### config.mk
export PLATFORM = ihp-sg13g2
export DESIGN_NAME = la_seq_capture
export DESIGN_NICKNAME = d
export VERILOG_FILES = /design/src/rtl/la_seq_capture.sv
export SDC_FILE = /design/constraint.sdc
export NUM_CORES = 1
export LEC_CHECK = 0
export ABC_AREA = 1
export BUFFER_PORTS_ARGS = -buffer_cell sg13g2_buf_2
export CAP_MARGIN = 15
export CORE_ASPECT_RATIO = 1.75
export CORE_UTILIZATION = 30
export CTS_BUF_LIST = sg13g2_buf_4 sg13g2_buf_8 sg13g2_buf_16
export CTS_CLUSTER_SIZE = 4
export DETAILED_ROUTE_END_ITERATION = 12
export RECOVER_POWER = 100
export SLEW_MARGIN = 40
export SYNTH_ARGS = -nofsm -noshare
export SYNTH_HDL_FRONTEND = slang
export SYNTH_SLANG_ARGS = --single-unit
### constraint.sdc
create_clock -name clk -period 1.55 [get_ports clk]
set_clock_uncertainty 0.1 [all_clocks]
set_input_delay 0.31 -clock clk [delete_from_list [all_inputs] [get_ports clk]]
set_output_delay 0.31 -clock clk [all_outputs]
set_load 0.05 [all_outputs]
### src/rtl/la_seq_capture.sv
// -----------------------------------------------------------------------------
// la_seq_capture
//   Logic-analyzer capture core. Samples a WIDTH-bit bus every clock into a
//   circular buffer, keeps PRE samples of pre-trigger history, fires on a
//   STAGES-long masked sequence over consecutive samples, captures the rest
//   of the window, then freezes the buffer for readout as 32-bit words.
//
// Ports
//   clk           sample/system clock, rising edge
//   _rst          asynchronous active-low reset
//   i_data        bus under test
//   i_btn         arm request (level; rising edge arms)
//   i_stage_val   per-stage match value, stage k at [k*WIDTH +: WIDTH]
//   i_stage_mask  per-stage care mask, 1 = compare the bit
//   i_read        one-cycle read strobe, advances to the next word
//   o_run         capture in progress
//   o_available   buffer frozen, o_data valid
//   o_triggered   one-cycle pulse after the sequence completes
//   o_data        {pre_flag, 0.., index, sample}
//
// Build option
//   LA_AUTO_REARM_EN  when defined, reading the last word restarts FILL
//                     instead of returning to IDLE.
//
// States
//   state    | meaning
//   ---------+------------------------------------------------------------
//   ST_IDLE  | nothing written, waiting for an arm edge
//   ST_FILL  | writing the PRE pre-trigger samples, matcher held at stage 0
//   ST_ARMED | writing continuously, sequence matcher running
//   ST_POST  | writing the DEPTH-PRE-1 post-trigger samples
//   ST_DONE  | buffer frozen, host reads words 0..DEPTH-1
// -----------------------------------------------------------------------------
module la_seq_capture #(
    parameter int WIDTH  = 8,
    parameter int DEPTH  = 16,
    parameter int PRE    = 4,
    parameter int STAGES = 3
) (
    input  logic                      clk,
    input  logic                      _rst,
    input  logic [WIDTH-1:0]          i_data,
    input  logic                      i_btn,
    input  logic [STAGES*WIDTH-1:0]   i_stage_val,
    input  logic [STAGES*WIDTH-1:0]   i_stage_mask,
    input  logic                      i_read,
    output logic                      o_run,
    output logic                      o_available,
    output logic                      o_triggered,
    output logic [31:0]               o_data
);

    localparam int AW = $clog2(DEPTH);
    localparam int SW = (STAGES > 1) ? $clog2(STAGES) : 1;

    localparam logic [AW-1:0] FILL_LOAD = AW'(PRE - 1);
    localparam logic [AW-1:0] POST_LOAD = AW'(DEPTH - PRE - 2);
    localparam logic [AW-1:0] LAST_IDX  = AW'(DEPTH - 1);
    localparam logic [AW-1:0] PRE_IDX   = AW'(PRE);
    localparam logic [SW-1:0] LAST_STG  = SW'(STAGES - 1);

    typedef enum logic [2:0] {
        ST_IDLE,
        ST_FILL,
        ST_ARMED,
        ST_POST,
        ST_DONE
    } state_t;

    state_t            state_q, state_d;
    logic [AW-1:0]     wp_q, wp_d;
    logic [AW-1:0]     rd_q, rd_d;
    logic [AW-1:0]     cnt_q, cnt_d;
    logic [SW-1:0]     stg_q, stg_d;
    logic              btn_q;
    logic              trig_q, trig_d;
    logic              wr_en;
    logic              arm;
    logic [STAGES-1:0] stage_hit;
    logic              cur_hit;
    logic [AW-1:0]     rd_addr;

    logic [WIDTH-1:0]  mem_q [DEPTH];

    assign arm = i_btn & ~btn_q;

    // Don't-care bits are removed by the mask after the XOR.
    always_comb begin
        stage_hit = '0;
        for (int k = 0; k < STAGES; k++) begin
            stage_hit[k] = ((i_data ^ i_stage_val[k*WIDTH +: WIDTH])
                            & i_stage_mask[k*WIDTH +: WIDTH]) == '0;
        end
    end

    // Hit of the stage the matcher is currently waiting for.
    always_comb begin
        cur_hit = 1'b0;
        for (int k = 0; k < STAGES; k++) begin
            if (stg_q == SW'(k)) begin
                cur_hit = stage_hit[k];
            end
        end
    end

    always_comb begin
        state_d = state_q;
        wp_d    = wp_q;
        rd_d    = rd_q;
        cnt_d   = cnt_q;
        stg_d   = stg_q;
        trig_d  = 1'b0;
        wr_en   = 1'b0;

        if (arm) begin
            // Arming from any state restarts the capture; the buffer
            // contents are left alone and simply overwritten.
            state_d = ST_FILL;
            wp_d    = '0;
            rd_d    = '0;
            cnt_d   = FILL_LOAD;
            stg_d   = '0;
        end else begin
            unique case (state_q)
                ST_IDLE: begin
                end

                ST_FILL: begin
                    wr_en = 1'b1;
                    wp_d  = wp_q + AW'(1);
                    stg_d = '0;
                    if (cnt_q == '0) begin
                        state_d = ST_ARMED;
                    end else begin
                        cnt_d = cnt_q - AW'(1);
                    end
                end

                ST_ARMED: begin
                    wr_en = 1'b1;
                    wp_d  = wp_q + AW'(1);
                    if (cur_hit) begin
                        if (stg_q == LAST_STG) begin
                            trig_d  = 1'b1;
                            stg_d   = '0;
                            cnt_d   = POST_LOAD;
                            state_d = ST_POST;
                        end else begin
                            stg_d = stg_q + SW'(1);
                        end
                    end else begin
                        // Only a one-step restart: no deeper backtracking.
                        stg_d = stage_hit[0] ? SW'(1) : '0;
                    end
                end

                ST_POST: begin
                    wr_en = 1'b1;
                    wp_d  = wp_q + AW'(1);
                    if (cnt_q == '0) begin
                        state_d = ST_DONE;
                    end else begin
                        cnt_d = cnt_q - AW'(1);
                    end
                end

                ST_DONE: begin
                    if (i_read) begin
                        if (rd_q == LAST_IDX) begin
                            rd_d = '0;
`ifdef LA_AUTO_REARM_EN
                            state_d = ST_FILL;
                            wp_d    = '0;
                            cnt_d   = FILL_LOAD;
                            stg_d   = '0;
`else
                            state_d = ST_IDLE;
`endif
                        end else begin
                            rd_d = rd_q + AW'(1);
                        end
                    end
                end

                default: begin
                    state_d = ST_IDLE;
                end
            endcase
        end
    end

    always_ff @(posedge clk or negedge _rst) begin
        if (!_rst) begin
            state_q <= ST_IDLE;
            wp_q    <= '0;
            rd_q    <= '0;
            cnt_q   <= '0;
            stg_q   <= '0;
            btn_q   <= 1'b0;
            trig_q  <= 1'b0;
        end else begin
            state_q <= state_d;
            wp_q    <= wp_d;
            rd_q    <= rd_d;
            cnt_q   <= cnt_d;
            stg_q   <= stg_d;
            btn_q   <= i_btn;
            trig_q  <= trig_d;
        end
    end

    // Sample storage has no reset; only the pointers define what is valid.
    always_ff @(posedge clk) begin
        if (wr_en) begin
            mem_q[wp_q] <= i_data;
        end
    end

    assign o_run       = (state_q == ST_FILL) || (state_q == ST_ARMED) ||
                         (state_q == ST_POST);
    assign o_available = (state_q == ST_DONE);
    assign o_triggered = trig_q;

    // After the freeze the write pointer addresses the oldest sample, so the
    // read index is an offset from it (wrapping modulo DEPTH).
    always_comb begin
        rd_addr = wp_q + rd_q;
        o_data  = '0;
        if (state_q == ST_DONE) begin
            o_data[WIDTH-1:0]        = mem_q[rd_addr];
            o_data[WIDTH+AW-1:WIDTH] = rd_q;
            o_data[31]               = (rd_q == PRE_IDX);
        end
    end

endmodule

==> flow_summary.json, run 1 <==
{
  "register_area_mm2": 0.00721,
  "final_layout_size_suffix_gt1_share_pct": 21.6,
  "r2r_slack_ns": 0.01,
  "gp_congestion": 0.565,
  "hold_end": "mem_q[12][4]",
  "postSynthCellCount": 1086,
  "grt-ovfl-total": 0,
  "maxCapViolations": 0,
  "grt_pass1_wl_um": 51200,
  "worstReg2RegEnd": "mem_q[4][5]",
  "place_area_mm2": 0.0175,
  "violations": "max-fanout violations, negative setup slack",
  "layout_commonest_cell": "nand2_1",
  "multi_input_area_mm2": 0.00675,
  "hpwl_um": 25700,
  "critPathRequiredTime_ns": 1.14,
  "synth_seq_area_share_pct": 47.6,
  "final_period_minus_worst_setup_slack_ns": 2.01,
  "track_usage_pct": 6.55,
  "wl_um": 33100,
  "drv_fanout": 1,
  "worstPathMaxFanout": 8,
  "die_y_um": 332,
  "rsz0062_at_grt": "yes",
  "fp-row-count": 78,
  "antenna_found_initial": 0,
  "grt_max_degree": 17,
  "vias": 7997,
  "dr.pass1.iters": 5,
  "max-slew-margin-rel_pct": 87.4,
  "start_util_pct": 30.3,
  "synth_ff_type": "dfrbpq_1",
  "stdcell_area_mm2": 0.0206,
  "die_w_um": 205,
  "start_kind": "flip-flop",
  "first_global_vias": 7814,
  "core_mm2": 0.0500,
  "hold_slack_ns": 0.164,
  "die_area_mm2": 0.0680,
  "drt_iter0_drc": 467,
  "vdd_drop_max_mv": 31.8,
  "yosysWarnings": 1,
  "arrival_ns": 1.60,
  "nFillCells": 3092,
  "crit_path_end_kind": "output pin",
  "cts_tree": "done",
  "drv_slew": 0,
  "clk_pin_slew_worst_paths_ns": 0.02,
  "clock_latency_ns": 0.29,
  "path_class": "flip-flop to output pin",
  "setup_slack_ns": -0.462,
  "drt-wirelength-per-cell_um": 22.8,
  "numCtsBuffers": 49,
  "status": "finished with violations",
  "placed_cells": 1365,
  "fin_cells": 1451,
  "hold_class": "primary input to flip-flop",
  "ys_types": 30,
  "ant_nets": 0,
  "timing.fmax_ghz": 0.497,
  "clock-root-buffer": "buf_16",
  "min_from": "i_data[4]",
  "cts_buffer_depth": 3,
  "setup_viol": 9,
  "cts.sinks": 147,
  "worstHoldPathCells": 3,
  "p_per_area_mw_per_mm2": 941,
  "syn_area_mm2": 0.0151,
  "reg2regPathDepth": 9,
  "htree_levels": 5,
  "drc": 0,
  "n_tap_cell": 0,
  "fin_crit_sh_pct": 130,
  "avgSynthCellArea_um2": 13.9,
  "p_leak_nw": 1980,
  "finish.utilization_pct": 41.2,
  "ys_ff_latch": 147,
  "area_delta_synth_final_pct": 36.1,
  "tns_ns": -3.48,
  "r2r_start": "wp_q[0]",
  "port_buffers": 75,
  "ios": 95,
  "layout_common_cells": "nand2_1, o21ai_1, dfrbpq_1",
  "hold_viol": 0,
  "viasPerCell": 5.51,
  "tightestPinTransition_ns": 0.317,
  "num-nets-final": 1500,
  "antenna_cells": 0
}
==> per-stage QoR <==
stage	total power, mW	setup slack [ns]
2_1_floorplan	10.7	-0.0818
6_report	19.4	-0.462
3_3_place_gp	12.3	-0.255
3_5_place_dp	12.4	-0.274
5_1_grt	20.3	-0.594
4_1_cts	19.1	-0.470
==> sequential cells by signal, indices dropped and copies added (netlist names) <==
register / count
wp_q: 4
cnt_q: 4
mem_q: 128
btn_q: 1
stg_q: 2
rd_q: 4
o_triggered: 1
state_q: 3
==> cell usage after synthesis (2+ instances only) <==
cell type | instances | share of area [%]
buf_2 | 14 | 0.84
buf_4 | 12 | 1.2
inv_2 | 3 | 0.14
dfrbpq_1 | 147 | 48
xor2_1 | 10 | 0.96
buf_8 | 14 | 2.2
nand3_1 | 91 | 5.5
nor3_2 | 2 | 0.22
nand2_2 | 27 | 1.9
buf_1 | 46 | 2.2
nand3b_1 | 2 | 0.17
nor2_1 | 26 | 1.2
a21oi_1 | 17 | 1.0
inv_1 | 63 | 2.3
o21ai_1 | 163 | 9.8
nand2_1 | 383 | 18
nor2b_1 | 9 | 0.54
nor3_1 | 11 | 0.66
nor2_2 | 5 | 0.36
xnor2_1 | 8 | 0.77
nand2b_1 | 24 | 1.4
==> what timing repair did <==
item | in CTS | in global routing
endpoints found under the hold margin | 1 | 0
pin swaps | 16 | 22
setup buffers | 16 | 9
hold buffers | 1 | 0
endpoints found under the setup margin | 10 | 11
gates resized for setup | 83 | 46
==> final cells by class <==
cell class	count	share of cell area (%)
tie cells	147	5.18
multi-input cells	783	32.8
repair buffers	244	13.9
inverters	68	1.93
flip-flops and latches	147	35.0
clock buffers	49	10.8
clock inverters	13	0.344
==> worst max-delay path, stage by stage, from the launching register on <==
cell and delay, ns:
dfrbpq_1 0.18, buf_2 0.09, xnor2_1 0.14, buf_2 0.16
buf_8 0.11, buf_16 0.08, nand2_2 0.04, o21ai_1 0.06
nand2_2 0.07, nand2_2 0.05, nand2_2 0.05, nand3_1 0.05
nor2b_2 0.14, buf_8 0.11
==> cell families (layout without fill, tap and decap cells) <==
kind of cell	after synthesis	after routing	synth area share, %
other	2	147	0.0959
buffers and inverters	154	374	8.98
AO/OA/AOI/OAI	181	181	10.9
flip-flops	147	147	47.6
XOR/XNOR	18	18	1.73
AND/OR/NAND/NOR	584	584	30.7
==> power by group <==
group / switching (mW) / internal, mW
clock: 1.62 / 4.60
sequential: 0.501 / 7.06
combinational: 2.91 / 2.67
total: 5.04 / 14.3
==> layer usage <==
| metal | part of all wire [%] | wire (µm) | up-vias | track usage (%) |
|---|---|---|---|---|
| Metal5 | 0 | 0 | - | 0 |
| Metal3 | 39 | 12800 | 252 | 8.92 |
| Metal1 | - | - | 4138 | - |
| Metal4 | 5.0 | 1640 | 0 | 0.109 |
| Metal2 | 56 | 18700 | 3607 | 18.1 |
==> worst max-delay path by stage <==
stage	from	end	slack, ns
floorplan	rd_q[1]	o_data[2]	-0.08
global placement	wp_q[0]	o_data[1]	-0.26
detailed placement	rd_q[0]	o_data[5]	-0.27
CTS	wp_q[0]	o_data[1]	-0.47
global route	wp_q[0]	o_data[0]	-0.59
finish	wp_q[0]	o_data[0]	-0.46
Power figures use the tool's default switching activity.
==> inputs of run 2 (changes only) <==
- ABC_AREA: 1 -> not set
- CTS_BUF_LIST: sg13g2_buf_4 sg13g2_buf_8 sg13g2_buf_16 -> sg13g2_buf_4
- clock period: 1.55 -> 2.2 ns (I/O delays scaled with it)
==> flow_summary.json, run 2 <==
{
  "yosysTopAreaCellShare_pct": 44.6,
  "vias": 6654,
  "crit_path_end_kind": "output pin",
  "multi_input_area_mm2": 0.00787,
  "grt_max_degree": 17,
  "port_buffers": 75,
  "register_area_mm2": 0.00721,
  "final_layout_size_suffix_gt1_share_pct": 17.6,
  "track_usage_pct": 6.25,
  "die_w_um": 210,
  "postSynthCellCount": 769,
  "yosysWarnings": 1,
  "synth_commonest_cells": "dfrbpq_1, mux2_1, nor2_1",
  "worstHoldPathCells": 2,
  "core_mm2": 0.0528,
  "r2r_start": "wp_q[0]",
  "clk_pin_slew_worst_paths_ns": 0.04,
  "area_delta_synth_final_pct": 19.7,
  "die_area_mm2": 0.0719,
  "synth_ff_type": "dfrbpq_1",
  "clock-root-buffer": "buf_4",
  "final_period_minus_worst_setup_slack_ns": 2.40,
  "n_tap_cell": 0,
  "dr.pass1.iters": 5,
  "drt-wirelength-per-cell_um": 31.1,
  "nFillCells": 3295,
  "hold_viol": 0,
  "ys_types": 35,
  "setup_viol": 8,
  "avgSynthCellArea_um2": 21.0,
  "die_y_um": 342,
  "reg2regPathDepth": 10,
  "antenna_found_initial": 0,
  "rsz0062_at_grt": "yes",
  "placed_cells": 990,
  "layout_common_cells": "dfrbpq_1, mux2_1, tiehi",
  "p_leak_nw": 2210,
  "ys_top_cells_by_area": "dfrbpq_1, mux2_1, mux4_1, nor2_1, xor2_1",
  "hold_end": "mem_q[13][4]",
  "violations": "max-fanout violations, negative setup slack",
  "fin_cells": 1073,
  "vdd_drop_max_mv": 4.40,
  "yosys.area.top_type": "dfrbpq_1",
  "antenna_cells": 0,
  "gp_congestion": 0.561,
  "timing.fmax_ghz": 0.417,
  "min_from": "i_data[4]",
  "drv_slew": 0,
  "hpwl_um": 26200,
  "clock_latency_ns": 0.41,
  "syn_area_mm2": 0.0161,
  "drt_iter0_drc": 473,
  "path_class": "flip-flop to output pin",
  "synth.most_common_cell": "dfrbpq_1",
  "drv_fanout": 1,
  "worstReg2RegEnd": "mem_q[7][3]",
  "cts_tree": "done",
  "start_kind": "flip-flop",
  "ys_ff_latch": 147,
  "maxCapViolations": 0,
  "htree_levels": 5,
  "max-slew-margin-rel_pct": 66.2,
  "largest_register_ffs": 128,
  "status": "finished with violations",
  "grt_pass1_wl_um": 49900,
  "regMostFlops": "mem_q",
  "ios": 95,
  "fin_crit_sh_pct": 109,
  "cts.sinks": 147,
  "start_util_pct": 30.6,
  "synth_seq_area_share_pct": 44.6,
  "viasPerCell": 6.20,
  "r2r_slack_ns": 0.29,
  "fp-row-count": 80,
  "tns_ns": -1.25,
  "layout_commonest_cell": "dfrbpq_1",
  "numCtsBuffers": 49,
  "arrival_ns": 1.86,
  "grt-ovfl-total": 0,
  "p_per_area_mw_per_mm2": 602,
  "worstPathMaxFanout": 8,
  "hold_class": "primary input to flip-flop",
  "cts_buffer_depth": 3,
  "setup_slack_ns": -0.200,
  "critPathRequiredTime_ns": 1.66,
  "wl_um": 33300,
  "drc": 0,
  "num-nets-final": 1122,
  "tightestPinTransition_ns": 0.847,
  "first_global_vias": 6632,
  "ant_nets": 0
}
==> run 2: per-stage QoR <==
stage | setup WS (ns) | total power, mW | area, µm² | util (%) | hold WS (ns)
final | -0.200 | 11.6 | 19300 | 36.6 | 0.204
after global routing | -0.338 | 12.2 | 19300 | 36.6 | 0.143
after CTS | -0.207 | 11.6 | 19200 | 36.4 | 0.00426
after detailed placement | 0.0601 | 9.76 | 17900 | 33.8 | 0.205
after global placement | 0.0727 | 9.68 | 17900 | 33.8 | 0.195
after floorplan | 0.169 | 8.81 | 17200 | - | 0.181
==> run 2: cell type report <==
| class | count | area share (%) |
|---|---|---|
| clock inverter | 13 | 0.366 |
| inverter | 10 | 0.329 |
| sequential | 147 | 37.3 |
| multi-input combinational | 509 | 40.8 |
| clock buffer | 49 | 3.68 |
| timing repair buffer | 198 | 12.0 |
| tie | 147 | 5.52 |
==> run 2: critical path, stage by stage, from the launching register on <==
cell and delay (ns):
dfrbpq_2 0.20, a21oi_2 0.08, o21ai_1 0.11, buf_2 0.11
o21ai_1 0.16, nand3_1 0.14, buf_4 0.15, a221oi_1 0.23
a21o_1 0.17, buf_8 0.11
==> run 2: timing repair <==
item	in CTS	in global routing
setup buffers	18	4
pin swaps	14	11
resized for setup	59	8
hold endpoints to repair	0	1
setup endpoints to repair	8	8
hold buffers	0	1
==> run 2: kinds of logic after synthesis <==
family                 Yosys count  synth area share [%]
XOR/XNOR                        41                  3.69
AO/OA/AOI/OAI                   77                  4.90
multiplexers                   199                  29.9
buffers and inverters          111                  6.66
AND/OR/NAND/NOR                192                  10.2
other                            2                0.0899
flip-flops                     147                  44.6
==> run 2: report_power, final <==
part | total (mW) | switching [mW] | internal [mW]
clock network | 1.55 | 0.715 | 0.830
logic | 4.44 | 1.65 | 2.79
registers | 5.65 | 0.538 | 5.11
total | 11.6 | 2.90 | 8.73
==> run 2: layer usage <==
metal / vias to the layer above / track usage, % / share of wire (%) / routed length (µm)
Metal1: 3349 / - / - / -
Metal2: 3125 / 18.4 / 60 / 20100
Metal3: 180 / 7.81 / 36 / 11900
Metal4: 0 / 0.0368 / 4.1 / 1360
Metal5: - / 0 / 0 / 0
==> run 2: how the worst max path moves through the flow <==
stage          slack (ns)       start         end
2_1_floorplan        0.17  state_q[1]  o_data[31]
3_3_place_gp         0.07     wp_q[0]   o_data[1]
3_5_place_dp         0.06     rd_q[0]   o_data[2]
4_1_cts             -0.21     wp_q[0]   o_data[2]
5_1_grt             -0.34     rd_q[0]   o_data[2]
6_report            -0.20     rd_q[0]   o_data[5]
